<file path="src/rtl/memory_arbiter.sv">
// memory_arbiter: shares one RAM port between the instruction fetch path and
// the data path. Data has priority; a starvation counter forces an
// instruction grant after STARVE_LIMIT back-to-back data completions while
// an instruction fetch is pending. A registered FSM serializes transactions;
// iwait/dwait form the handshake toward each requester.
// Optional feature: define MEM_ARB_WATCHDOG_EN to build a per-grant watchdog
// that aborts a grant after TIMEOUT cycles without ACCESS or ERROR.
module memory_arbiter #(
  parameter int STARVE_LIMIT = 4,
  parameter int TIMEOUT      = 64
) (
  input  logic        CLK,
  input  logic        nRST,
  // instruction requester
  input  logic        iREN,
  input  logic [31:0] iaddr,
  output logic [31:0] iload,
  output logic        iwait,
  // data requester
  input  logic        dREN,
  input  logic        dWEN,
  input  logic [31:0] daddr,
  input  logic [31:0] dstore,
  output logic [31:0] dload,
  output logic        dwait,
  // RAM port
  output logic        ramREN,
  output logic        ramWEN,
  output logic [31:0] ramaddr,
  output logic [31:0] ramstore,
  input  logic [31:0] ramload,
  input  logic [1:0]  ramstate,
  // status
  output logic        err
);

  // FSM encoding
  localparam logic [1:0] IDLE   = 2'd0;
  localparam logic [1:0] DGRANT = 2'd1;
  localparam logic [1:0] IGRANT = 2'd2;

  // RAM status encoding
  localparam logic [1:0] RAM_ACCESS = 2'd2;
  localparam logic [1:0] RAM_ERROR  = 2'd3;

  localparam int SC_W = $clog2(STARVE_LIMIT + 1);
  localparam logic [SC_W-1:0] SLIM = SC_W'(STARVE_LIMIT);

  // Reject degenerate configurations at elaboration time.
  if (STARVE_LIMIT < 1 || TIMEOUT < 1) begin : g_param_chk
    $error("memory_arbiter: STARVE_LIMIT and TIMEOUT must be at least 1");
  end

  logic [1:0]      state_q, state_d;
  logic [SC_W-1:0] starve_q, starve_d;
  logic            err_q, err_d;

  logic d_req;
  logic ram_acc;
  logic ram_err;
  logic in_dgrant;
  logic in_igrant;
  logic in_grant;
  logic d_done;
  logic i_done;
  logic wd_hit;

  assign d_req     = dREN | dWEN;
  assign ram_acc   = (ramstate == RAM_ACCESS);
  assign ram_err   = (ramstate == RAM_ERROR);
  assign in_dgrant = (state_q == DGRANT);
  assign in_igrant = (state_q == IGRANT);
  assign in_grant  = in_dgrant | in_igrant;
  // A completion needs the granted request to still be present; a dropped
  // request in the ACCESS cycle counts as an abort, not a completion.
  assign d_done    = in_dgrant & d_req & ram_acc;
  assign i_done    = in_igrant & iREN & ram_acc;

`ifdef MEM_ARB_WATCHDOG_EN
  localparam int WD_W = $clog2(TIMEOUT + 1);
  localparam logic [WD_W-1:0] TO_LAST = WD_W'(TIMEOUT - 1);

  logic [WD_W-1:0] wd_q, wd_d;
  logic            wd_inc;

  // Count stalled grant cycles; the TIMEOUT-th stalled cycle fires the hit.
  assign wd_inc = in_grant & ~ram_acc & ~ram_err;
  assign wd_hit = wd_inc & (wd_q == TO_LAST);

  // Watchdog next count; zero whenever idle so every grant starts fresh
  always_comb begin
    wd_d = '0;
    if (wd_inc) begin
      wd_d = wd_q + 1'b1;
    end
  end

  // Watchdog counter register
  always_ff @(posedge CLK or negedge nRST) begin
    if (!nRST) begin
      wd_q <= '0;
    end else begin
      wd_q <= wd_d;
    end
  end
`else
  // Without the watchdog a grant waits for ACCESS or ERROR indefinitely.
  assign wd_hit = 1'b0;
`endif

  // Arbitration and grant-termination decisions
  always_comb begin
    state_d = state_q;
    case (state_q)
      IDLE: begin
        if (d_req && (!iREN || (starve_q < SLIM))) begin
          state_d = DGRANT;
        end else if (iREN) begin
          state_d = IGRANT;
        end
      end
      DGRANT: begin
        if (!d_req || ram_acc || ram_err || wd_hit) begin
          state_d = IDLE;
        end
      end
      IGRANT: begin
        if (!iREN || ram_acc || ram_err || wd_hit) begin
          state_d = IDLE;
        end
      end
      default: state_d = IDLE;
    endcase
  end

  // Starvation counter: data completions while a fetch waits, cleared when
  // the fetch is served or withdrawn
  always_comb begin
    starve_d = starve_q;
    if (!iREN) begin
      starve_d = '0;
    end else if (i_done) begin
      starve_d = '0;
    end else if (d_done && (starve_q < SLIM)) begin
      starve_d = starve_q + 1'b1;
    end
  end

  // Sticky error flag: RAM error or watchdog expiry during any grant
  always_comb begin
    err_d = err_q | (in_grant & (ram_err | wd_hit));
  end

  // Control registers
  always_ff @(posedge CLK or negedge nRST) begin
    if (!nRST) begin
      state_q  <= IDLE;
      starve_q <= '0;
      err_q    <= 1'b0;
    end else begin
      state_q  <= state_d;
      starve_q <= starve_d;
      err_q    <= err_d;
    end
  end

  // RAM port mux, handshake waits and read-data passthrough
  always_comb begin
    ramREN   = 1'b0;
    ramWEN   = 1'b0;
    ramaddr  = '0;
    ramstore = '0;
    iwait    = iREN & ~(in_igrant & ram_acc);
    dwait    = d_req & ~(in_dgrant & ram_acc);
    iload    = i_done ? ramload : '0;
    dload    = d_done ? ramload : '0;
    case (state_q)
      DGRANT: begin
        ramWEN   = dWEN;
        ramREN   = dREN & ~dWEN;
        ramaddr  = daddr;
        ramstore = dstore;
      end
      IGRANT: begin
        ramREN  = iREN;
        ramaddr = iaddr;
      end
      default: begin
        ramREN = 1'b0;
      end
    endcase
  end

  assign err = err_q;

endmodule

</file>
<file path="config.mk">
export PLATFORM = asap7
export DESIGN_NAME = memory_arbiter
export DESIGN_NICKNAME = d
export VERILOG_FILES = /design/src/rtl/memory_arbiter.sv
export SDC_FILE = /design/constraint.sdc
export NUM_CORES = 1
export LEC_CHECK = 0
export ABC_AREA = 0
export BUFFER_PORTS_ARGS = -buffer_cell BUFx2_ASAP7_75t_R
export CELL_PAD_IN_SITES_DETAIL_PLACEMENT = 2
export CELL_PAD_IN_SITES_GLOBAL_PLACEMENT = 2
export CORE_MARGIN = 0.5
export CORE_UTILIZATION = 12
export CORNER = TC
export CTS_CLUSTER_DIAMETER = 15
export DETAILED_ROUTE_END_ITERATION = 6
export GPL_TIMING_DRIVEN = 0
export HOLD_SLACK_MARGIN = 15.0
export PLACE_DENSITY_LB_ADDON = 0.1
export SYNTH_ARGS = -nofsm -noshare
export SYNTH_HDL_FRONTEND = slang
export SYNTH_SLANG_ARGS = --single-unit
</file>
<file path="constraint.sdc">
# times in ps, capacitances in fF
create_clock -name CLK -period 300 [get_ports CLK]
set_input_delay 30 -clock CLK [delete_from_list [all_inputs] [get_ports CLK]]
set_output_delay 30 -clock CLK [all_outputs]
set_load 1 [all_outputs]
</file>
---- Word-level counts from Yosys, hierarchy flattened ----
Cells that the tools add are included.
word-level totals
  register bits after elaboration ......... 6
cells by class
  reductions and logical operators ........ 11
  muxes and demuxes ....................... 14
  $lt $le $gt $ge ......................... 1
  $add $sub $neg .......................... 1
  equality and inequality tests ........... 8
  bitwise logic cells ..................... 16
operators by type and width
  operator               number
  $mux W32               3
  $pmux W32 S2           1
  $and A1 B1 Y1          10
  $mux W3                3
  $mux W2                4
  $eq A2 B2 Y1 const B   3
  $pmux W2 S3            1
  $logic_or A1 B1 Y1     5
  $ne A2 B1 Y1 const B   2
  $add A3 B1 Y3 const B  1
  $lt A3 B3 Y1 const B   1
  $ne A3 B1 Y1 const B   1
  $ne A3 B3 Y1 const B   1
  $not A1 Y1             3
  $or A1 B1 Y1           3
  $reduce_and A3 Y1      1
  $eq A2 B1 Y1 const B   1
  $logic_and A1 B1 Y1    2
  $logic_not A1 Y1       2
  $logic_not A2 Y1       1
  $pmux W1 S2            1
  $mux W1                1

---- Depth between registers and ports, before layout ----
Gate-level depths: netlist of the first run.
  depth in word-level cells ............... 7
  gate-level depth with buffers ........... 5
  mapped depth without buffers ............ 4

---- Least setup slack after synthesis of the first run ----
No wires, ideal clock.
  path type ............................... flip-flop to output port
  start point ............................. reg state_q[0]
  end point ............................... out dload[10]
  stages on the path, launching flop included .. 5
  arrival time ............................ 208.5 ps
  slack ................................... 61.5 ps
  cell sequence ........................... DFFASRHQNx1 INVx1 AND5x1 BUFx3 AND2x2
on the way
  longest elaborated chain between the ends .. 4
ends and longest elaborated chain
  element                     line  text
  start, declared             54    logic [1:0] state_q, state_d;
  start signal, assigned      161   state_q <= state_d;
  $eq A2 B1 Y1                71    assign in_dgrant = (state_q == DGRANT);
  $and A1 B1 Y1 (2 in a row)  76    assign d_done = in_dgrant & d_req & ram_acc;
  $mux W32                    176   dload = d_done ? ramload : '0;
  end, declared               24    output logic [31:0] dload,
No other way between the ends.

---- Worst setup path in the final report of the first run ----
  start point ............................. reg state_q[0]
  end point ............................... out iload[12]
on the way
  longest elaborated chain between the ends .. 4
ends and longest elaborated chain
  element                     line  text
  $eq A2 B2 Y1                72    assign in_igrant = (state_q == IGRANT);
  $and A1 B1 Y1 (2 in a row)  77    assign i_done = in_igrant & iREN & ram_acc;
  $mux W32                    175   iload = i_done ? ramload : '0;
  end, declared               17    output logic [31:0] iload,
No other way between the ends.

==> out/qor.yml, run 1 <==
wl_m2_um: 341
dp_hpwl_um: 968
setup_violations: 0
r2r_end: "starve_q[0]$_DFFE_PN0P_"
die_w_um: 13.8
gp_congestion: 0.561
critPathMaxFanout: 10
drv_slew: 0
reg2reg_depth: 5
crit_type: "register to output pin"
ys.flop_type: "DFFASRHQNx1"
layout_setup_ws_ps: 6.58
grt_pass1_vias: 3450
p_per_area_nw_per_um2: 3950
ys_seq_area_share_pct: 11.6
crit_path_end_kind: "output pin"
drt-pass1-iter-count: 2
async_flop_share_pct: 100
worst_path_max_delay_cell: "DFFASRHQNx1"
finalNetCount: 608
clk_latency_ps: 45
hp-class: "input pin to asynchronous set/reset pin"
cts_tree: "built"
max_slew_margin_pct: 86.0
worst_pin_slew_ps: 44.8
wl_m3_um: 425
fin_skew_ps: 1.13
grt_usage_pct: 6.56
antenna_cells: 0
grt_max_degree: 11
drc: 0
syn_to_final_growth_pct: 121
wl_m4_um: 177
fill_cells: 1024
vias: 3067
path_delay_family: "simple AND/OR/NAND/NOR gates"
yosys_warnings: 1
rsz0062_at_grt: "true"
port_buffers: 267
place_ws_ps: 10.1
period_minus_slack_ps: 293
placed_area_um2: 42.0
crit_path_cell_trace: "AND2x2, AND4x2, BUFx6f, AND2x2, BUFx2"
max-vdd-ir-drop_uv: 959
synth_cells: 191
ys_seq_elements: 6
layout_commonest_cell: "BUFx2"
cts.path.max_buffers: 2
total_power_w: 0.000171
fmax_mhz: 3410
drt_iter0_markers: 33
final_cell_mix: "BUFx2, AND2x2, AND3x1"
syn-mean-instance-area_um2: 0.103
r2r_slack_ps: 67
grt_pass1_wl_um: 1650
status: "finished, final reports clean"
slowest_delay_ps: 69
dieArea_um2: 190
synth_cell_types: 24
io_pins: 268
critical_path_buf_inv_count: 2
drtAntennaViolNets: 0
crit_arrival_ps: 263
grt_overflow_total: 0
min_period_over_period_pct: 97.8
synth_area_um2: 19.6
worst_path_most_repeated_cell: "AND2x2"
power_leakage_nw: 44.3
coreArea_um2: 161
root_buffer: "BUFx4"
initial_core_util_pct: 12.2
htree_levels: 1
fin_area_um2: 43.3
numCtsBuffers: 3
hold_viol: 0
post_drt_wl_per_cell_um: 1.88
fp.dieH_um: 13.8
rows: 47
path_clk_slew_ps: 11
cp-start-kind: "register"
cp.required_ps: 270
r2r_start: "state_q[0]$_DFFE_PN0P_"
drive_gt1_share_pct: 79.2
maxCapViolations: 0
vias_per_cell: 5.43
cts_sinks: 6
routed_wl_um: 1060
-- cell usage after synthesis (2+ instances only) --
cell,count,area share [%]
INVx1,9,2.0
NAND2x1,2,0.89
BUFx2,15,5.6
OR3x1,2,0.89
AND2x2,68,30
OR2x2,2,0.89
AND3x1,35,16
AO22x1,32,21
BUFx3,3,1.3
NOR2x1,2,0.89
OA211x2,3,1.8
DFFASRHQNx1,6,12
-- metal layers --
| metal | vias up | global-route usage [%] | share of wire (%) |
|---|---|---|---|
| M4 | 128 | 4.79 | 17 |
| M5 | 0 | 4.37 | 11 |
| M3 | 314 | 11.8 | 40 |
| M7 | - | 0 | 0 |
| M6 | 0 | 0 | 0 |
| M1 | 1220 | - | - |
| M2 | 1405 | 11.5 | 32 |
-- worst register-to-register path, stage by stage (launching register included) --
cell,delay (ps)
DFFASRHQNx1,69
AND2x2,29
AND4x2,51
BUFx3,27
NOR2x2,12
OA211x2,39
-- stage by stage --
step | hold WS [ps] | instances | setup TNS [ps] | util [%]
2_1_floorplan | 8.84 | 196 | 0 | -
3_3_place_gp | 28.4 | 557 | 0 | 26.1
3_5_place_dp | 28.4 | 557 | 0 | 26.1
4_1_cts | 27.8 | 564 | -60.7 | 26.6
5_1_grt | 29.3 | 565 | -79.6 | 26.9
6_report | 28.4 | 565 | 0 | 26.9
-- logic make-up after synthesis --
logic type / after synthesis / synth area share, %
flops: 6 / 11.6
simple gates: 115 / 52.0
other cells: 1 / 0.223
buf+inv: 29 / 10.1
compound gates: 40 / 26.1
-- worst max-delay path by stage --
stage               cells past startpoint  slack [ps]                   start         to
floorplan                               4          61  state_q[0]$_DFFE_PN0P_  dload[10]
global placement                        5          11  state_q[0]$_DFFE_PN0P_  dload[11]
detailed placement                      5          10  state_q[0]$_DFFE_PN0P_   dload[4]
CTS                                     6          -3  state_q[1]$_DFFE_PN0P_  iload[22]
global route                            5          -4  state_q[0]$_DFFE_PN0P_   iload[6]
finish                                  5           7  state_q[0]$_DFFE_PN0P_  iload[12]
-- cell type report --
class / count / area, um^2 / share of cell area [%]
Sequential cell: 6 / 2.27 / 5.26
Inverter: 10 / 0.510 / 1.18
Multi-Input combinational cell: 155 / 15.5 / 35.8
Clock buffer: 3 / 0.306 / 0.708
Tap cell: 94 / 2.74 / 6.34
Buffer: 19 / 1.81 / 4.18
Tie cell: 6 / 0.262 / 0.607
Timing Repair Buffer: 272 / 19.9 / 45.9
-- power breakdown --
group / total, W / switching, W / internal (W)
Clock: 0.0000259 / 0.00000812 / 0.0000178
Combinational: 0.000127 / 0.0000511 / 0.0000759
Sequential: 0.0000180 / 0.000000912 / 0.0000170
-- registers in the layout, indices dropped and copies added (netlist names) --
name and count:
state_q 2, starve_q 3, err 1
-- what timing repair did --
item | 4_1_cts | 5_1_grt
endpoints found under the hold margin | 6 | 0
setup buffers | 1 | 1
endpoints found under the setup margin | 92 | 38
gates resized for setup | 5 | 11
hold buffers | 3 | 0
Note: power is estimated with default switching activity, not from simulation.
==> run 2, diff against run 1 <==
--- a/config.mk
+++ b/config.mk
@@ -12,9 +12,8 @@
 export CORE_MARGIN = 0.5
 export CORE_UTILIZATION = 12
 export CORNER = TC
-export CTS_CLUSTER_DIAMETER = 15
+export CTS_CLUSTER_DIAMETER = 20
 export DETAILED_ROUTE_END_ITERATION = 6
-export GPL_TIMING_DRIVEN = 0
 export HOLD_SLACK_MARGIN = 15.0
 export PLACE_DENSITY_LB_ADDON = 0.1
 export SYNTH_ARGS = -nofsm -noshare
==> run 2 against run 1 <==
Effect of this change:
- combinational power barely moved
- maximum frequency increased by 0.66%
- clock skew down 0.23 ps
- clock power grew 2%
- critical endpoint is now dload[19]
- total power shrank 0.78%
- highest routed layer unchanged
- via count shrank 0.20%
- sequential share of layout area increased by 0.076 points
- register-to-register slack worse by 6 ps
- setup slack better by 1.9 ps
- sequential power barely moved
- final cell count fell by 1.8%
==> out/qor.yml, run 2 (same netlist as run 1, synthesis figures left out) <==
grt_usage_pct: 6.46  # was 6.56%
hold_viol: 0  # unchanged
initial_core_util_pct: 12.2  # unchanged
cts.path.max_buffers: 2  # unchanged
vias_per_cell: 5.52  # was 5.43
cts_tree: "built"  # unchanged
finalNetCount: 598  # was 608
period_minus_slack_ps: 292  # was 293 ps
htree_levels: 1  # unchanged
gp_congestion: 0.563  # was 0.561
fp.dieH_um: 13.8  # unchanged
antenna_cells: 0  # unchanged
grt_pass1_wl_um: 1610  # was 1650 um
drtAntennaViolNets: 0  # unchanged
worst_path_max_delay_cell: "DFFASRHQNx1"  # unchanged
fin_skew_ps: 0.903  # was 1.13 ps
vias: 3061  # was 3067
path_clk_slew_ps: 12  # was 11 ps
dieArea_um2: 190  # unchanged
post_drt_wl_per_cell_um: 1.94  # was 1.88 um
critical_path_buf_inv_count: 3  # was 2
crit_type: "register to output pin"  # unchanged
layout_commonest_cell: "BUFx2"  # unchanged
max_slew_margin_pct: 73.5  # was 86.0%
r2r_slack_ps: 61  # was 67 ps
drive_gt1_share_pct: 78.5  # was 79.2%
worst_pin_slew_ps: 84.8  # was 44.8 ps
fin_setup_tns_ps: 0  # unchanged
fill_cells: 988  # was 1024
crit_arrival_ps: 262  # was 263 ps
grt_max_degree: 35  # was 11
hp-class: "input pin to asynchronous set/reset pin"  # unchanged
max-vdd-ir-drop_uv: 849  # was 959 uV
drt-pass1-iter-count: 3  # was 2
rows: 47  # unchanged
cp-start-kind: "register"  # unchanged
r2r_start: "state_q[0]$_DFFE_PN0P_"  # unchanged
grt_pass1_vias: 3288  # was 3450
crit_path_cell_trace: "INVx2, AND5x1, BUFx3, AND2x2, BUFx2"  # was AND2x2, AND4x2, BUFx6f, AND2x2, BUFx2
r2r_end: "starve_q[0]$_DFFE_PN0P_"  # unchanged
power_leakage_nw: 43.8  # was 44.3 nW
crit_path_end_kind: "output pin"  # unchanged
port_buffers: 267  # unchanged
grt_overflow_total: 0  # unchanged
setup_violations: 0  # unchanged
rsz0062_at_grt: "true"  # unchanged
regMostFlops: "starve_q"  # unchanged
fmax_mhz: 3430  # was 3410 MHz
p_per_area_nw_per_um2: 3970  # was 3950 nW/um^2
critPathMaxFanout: 11  # was 10
cts_sinks: 6  # unchanged
total_power_w: 0.000170  # was 0.000171 W
coreArea_um2: 161  # unchanged
cp.required_ps: 270  # about the same
routed_wl_um: 1080  # was 1060 um
path_delay_family: "simple AND/OR/NAND/NOR gates"  # unchanged
io_pins: 268  # unchanged
status: "finished, final reports clean"  # unchanged
largest_reg_flops: 3  # unchanged
maxCapViolations: 0  # unchanged
min_period_over_period_pct: 97.2  # was 97.8%
clk_latency_ps: 45  # about the same
root_buffer: "BUFx4"  # unchanged
final_cell_mix: "BUFx2, AND2x2, AND3x1"  # unchanged
slowest_delay_ps: 68  # was 69 ps
drc: 0  # unchanged
reg2reg_depth: 5  # unchanged
drt_iter0_markers: 73  # was 33
numCtsBuffers: 3  # unchanged
syn_to_final_growth_pct: 117  # was 121%
die_w_um: 13.8  # unchanged
dp_hpwl_um: 933  # was 968 um
drv_slew: 0  # unchanged
==> run 2: worst reg2reg max path, delay by kind of cell, from the launching register on <==
kind / cells / stage delay [ps]
buffers and inverters: 2 / 52
DFF: 1 / 68
AOI/OAI and AO/OA: 2 / 52
and+or+nand+nor: 1 / 51
==> run 2: report_power, final <==
| part | switching [W] | internal (W) | total [W] |
|---|---|---|---|
| clock | 0.00000860 | 0.0000178 | 0.0000264 |
| combinational | 0.0000509 | 0.0000743 | 0.000125 |
| sequential | 0.000000773 | 0.0000170 | 0.0000178 |
| total | 0.0000603 | 0.000109 | 0.000170 |
==> run 2: timing repair <==
action,in CTS,in global routing
gates resized for setup,1,13
pin swaps,0,2
setup buffers,0,5
cloned,0,1
hold buffers,3,0
endpoints found under the hold margin,6,0
setup endpoints to repair,4,96
==> run 2: worst max path at each step <==
| stage | endpoint | slack, ps | cells after the start | start |
|---|---|---|---|---|
| after floorplan | dload[10] | 61 | 4 | state_q[0]$_DFFE_PN0P_ |
| after global placement | dload[25] | 54 | 5 | state_q[0]$_DFFE_PN0P_ |
| after detailed placement | dload[25] | 49 | 5 | state_q[0]$_DFFE_PN0P_ |
| after CTS | ramREN | 0.03 | 4 | state_q[1]$_DFFE_PN0P_ |
| after global routing | dload[19] | -3 | 5 | state_q[0]$_DFFE_PN0P_ |
| final | dload[19] | 8 | 5 | state_q[0]$_DFFE_PN0P_ |
==> run 2: layout make-up <==
cell class,instances,area (um^2),area share (%)
Sequential cell,6,2.27,5.33
Tie cell,6,0.262,0.615
Multi-Input combinational cell,155,15.7,36.9
Clock buffer,3,0.306,0.718
Inverter,10,0.496,1.16
Tap cell,94,2.74,6.43
Timing Repair Buffer,281,20.8,48.9
==> run 2: routing by layer <==
layer | global-route usage [%] | up-vias | wire (um) | share of wire, %
M3 | 11.5 | 317 | 439 | 41
M6 | 0 | 0 | 0 | 0
M2 | 11.9 | 1417 | 362 | 34
M4 | 4.67 | 127 | 167 | 16
M1 | - | 1200 | - | -
M7 | 0 | - | 0 | 0
M5 | 3.93 | 0 | 107 | 10
==> run 2: stage by stage <==
step / setup WS [ps] / util [%] / area, um^2 / hold WS, ps / instances
finish: 8.49 / 26.5 / 42.6 / 25.8 / 555
floorplan: 61.5 / - / 19.8 / 8.84 / 196
CTS: 0.0269 / 25.8 / 41.6 / 27.3 / 549
detailed placement: 48.6 / 25.5 / 41.0 / 28.4 / 543
global route: -3.10 / 26.5 / 42.6 / 27.4 / 555
global placement: 53.7 / 25.5 / 41.0 / 28.5 / 543
==> run 3, diff against run 2 <==
--- a/config.mk
+++ b/config.mk
@@ -9,7 +9,6 @@
 export BUFFER_PORTS_ARGS = -buffer_cell BUFx2_ASAP7_75t_R
 export CELL_PAD_IN_SITES_DETAIL_PLACEMENT = 2
 export CELL_PAD_IN_SITES_GLOBAL_PLACEMENT = 2
-export CORE_MARGIN = 0.5
 export CORE_UTILIZATION = 12
 export CORNER = TC
 export CTS_CLUSTER_DIAMETER = 20
==> run 3 against run 2 <==
Effect of this change:
- clock-buffer cell count unchanged
- flip-flop and latch count stayed put
- clock power is essentially flat
- wire length is 14% higher
- die area is 15% higher
- combinational power barely moved
- worst hold slack gained 1.2 ps
- setup slack improved by 0.62 ps
- register-to-register slack worse by 5 ps
==> out/qor.yml, run 3 (same netlist as run 1, synthesis figures left out) <==
dp_hpwl_um: 1070  # was 933 um
drt_iter0_markers: 20  # was 73
drtAntennaViolNets: 0  # unchanged
cp.required_ps: 270  # about the same
cp-start-kind: "register"  # unchanged
io_pins: 268  # unchanged
critical_path_buf_inv_count: 3  # unchanged
regMostFlops: "starve_q"  # unchanged
syn_to_final_growth_pct: 118  # was 117%
htree_levels: 1  # unchanged
path_delay_family: "flip-flops"  # was simple AND/OR/NAND/NOR gates
numCtsBuffers: 3  # unchanged
dieArea_um2: 219  # was 190 um^2
maxCapViolations: 0  # unchanged
drc: 0  # unchanged
coreArea_um2: 162  # was 161 um^2
period_minus_slack_ps: 291  # was 292 ps
cts.path.max_buffers: 2  # unchanged
worst_path_max_delay_cell: "DFFASRHQNx1"  # unchanged
fin_skew_ps: 0.778  # was 0.903 ps
placed_area_um2: 41.1  # was 41.0 um^2
vias: 3060  # was 3061
place_ws_ps: 41.9  # was 48.6 ps
antenna_cells: 0  # unchanged
layout_setup_ws_ps: 9.11  # was 8.49 ps
status: "finished, final reports clean"  # unchanged
fmax_mhz: 3440  # was 3430 MHz
vias_per_cell: 5.50  # was 5.52
min_period_over_period_pct: 97.0  # was 97.2%
rsz0062_at_grt: "true"  # unchanged
grt_overflow_total: 0  # unchanged
layout_commonest_cell: "BUFx2"  # unchanged
drive_gt1_share_pct: 78.8  # was 78.5%
gp_congestion: 0.568  # was 0.563
power_leakage_nw: 43.7  # was 43.8 nW
grt_usage_pct: 6.42  # was 6.46%
cts_sinks: 6  # unchanged
cts_tree: "built"  # unchanged
clk_latency_ps: 45  # about the same
slowest_delay_ps: 78  # was 68 ps
crit_arrival_ps: 261  # was 262 ps
max_slew_margin_pct: 70.5  # was 73.5%
crit_type: "register to output pin"  # unchanged
largest_reg_flops: 3  # unchanged
die_w_um: 14.8  # was 13.8 um
path_clk_slew_ps: 11  # was 12 ps
grt_pass1_vias: 3243  # was 3288
placedCellCount: 543  # unchanged
hold_viol: 0  # unchanged
grt_pass1_wl_um: 1760  # was 1610 um
p_per_area_nw_per_um2: 4010  # was 3970 nW/um^2
fin_setup_tns_ps: 0  # unchanged
final-instance-count-excl-fill: 556  # was 555
final_cell_mix: "BUFx2, AND2x2, AND3x1"  # unchanged
grt_max_degree: 35  # unchanged
finalNetCount: 599  # was 598
crit_path_end_kind: "output pin"  # unchanged
hp-class: "input pin to asynchronous set/reset pin"  # unchanged
post_drt_wl_per_cell_um: 2.20  # was 1.94 um
drt-pass1-iter-count: 2  # was 3
drv_slew: 0  # unchanged
initial_core_util_pct: 12.1  # was 12.2%
worst_pin_slew_ps: 94.5  # was 84.8 ps
routed_wl_um: 1220  # was 1080 um
root_buffer: "BUFx4"  # unchanged
critPathMaxFanout: 15  # was 11
port_buffers: 267  # unchanged
holdWs_ps: 27.0  # was 25.8 ps
rows: 47  # unchanged
crit_path_cell_trace: "INVx4, AND4x2, BUFx6f, AND2x2, BUFx2"  # was INVx2, AND5x1, BUFx3, AND2x2, BUFx2
fp.dieH_um: 14.8  # was 13.8 um
fin_area_um2: 42.7  # was 42.6 um^2
max-vdd-ir-drop_uv: 891  # was 849 uV
setup_violations: 0  # unchanged
==> run 3: cell count changes in the layout (fill, tap and decap cells not counted) <==
cell and delta:
AND5x1 -1, AND5x2 +1, AND2x2 +5, AND2x4 -5, BUFx6f +2, BUFx4f -1
==> run 3: timing repair <==
item,CTS,global route
cloned,0,1
setup buffers,1,5
gates resized for setup,0,8
endpoints found under the hold margin,6,0
hold buffers,3,0
pin swaps,1,1
endpoints found under the setup margin,26,86
==> run 3: layout make-up <==
type	instances	area (um^2)
timing repair buffer	282	21.0
sequential	6	2.27
tap	94	2.74
inverter	10	0.496
tie	6	0.262
fill	985	119
multi-input combinational	155	15.6
clock buffer	3	0.306
==> run 3: metrics by stage <==
stage / total power [W] / util [%]
3_5_place_dp: 0.000142 / 25.4
5_1_grt: 0.000181 / 26.4
6_report: 0.000171 / 26.4
2_1_floorplan: 0.0000722 / -
3_3_place_gp: 0.000142 / 25.4
4_1_cts: 0.000170 / 25.8
==> run 3: layer usage <==
layer	GRT usage (%)	routed length [um]	up-vias
M2	11.6	402	1437
M4	5.81	243	112
M7	0	0	-
M1	-	-	1202
M3	10.7	439	309
M6	0	0	0
M5	4.09	138	0
==> run 3: tightest hold or removal path: cells and delay by family <==
kind / cells / cell delay (ps)
buffers and inverters: 4 / 70
==> run 3: worst paths after layout <==
check / slack, ps / cells past startpoint / end / startpoint
worst min-delay path: 27 / 4 / starve_q[1]$_DFFE_PN0P_ / nRST
max in group asynchronous: 259 / 4 / state_q[1]$_DFFE_PN0P_ / nRST
min in group CLK: 32 / 4 / starve_q[1]$_DFFE_PN0P_ / iREN
worst max-delay path: 9 / 5 / iload[13] / state_q[1]$_DFFE_PN0P_
worst max register to register: 55 / 6 / starve_q[2]$_DFFE_PN0P_ / state_q[0]$_DFFE_PN0P_
worst min register to register: 72 / 2 / err$_DFF_PN0_ / err$_DFF_PN0_
==> run 3: power by group <==
part           switching [W]  leakage (nW)  internal [W]
combinational      0.0000520          42.4     0.0000745
sequential        0.00000114         0.963     0.0000170
clock             0.00000866         0.358     0.0000178
total              0.0000618          43.7      0.000109
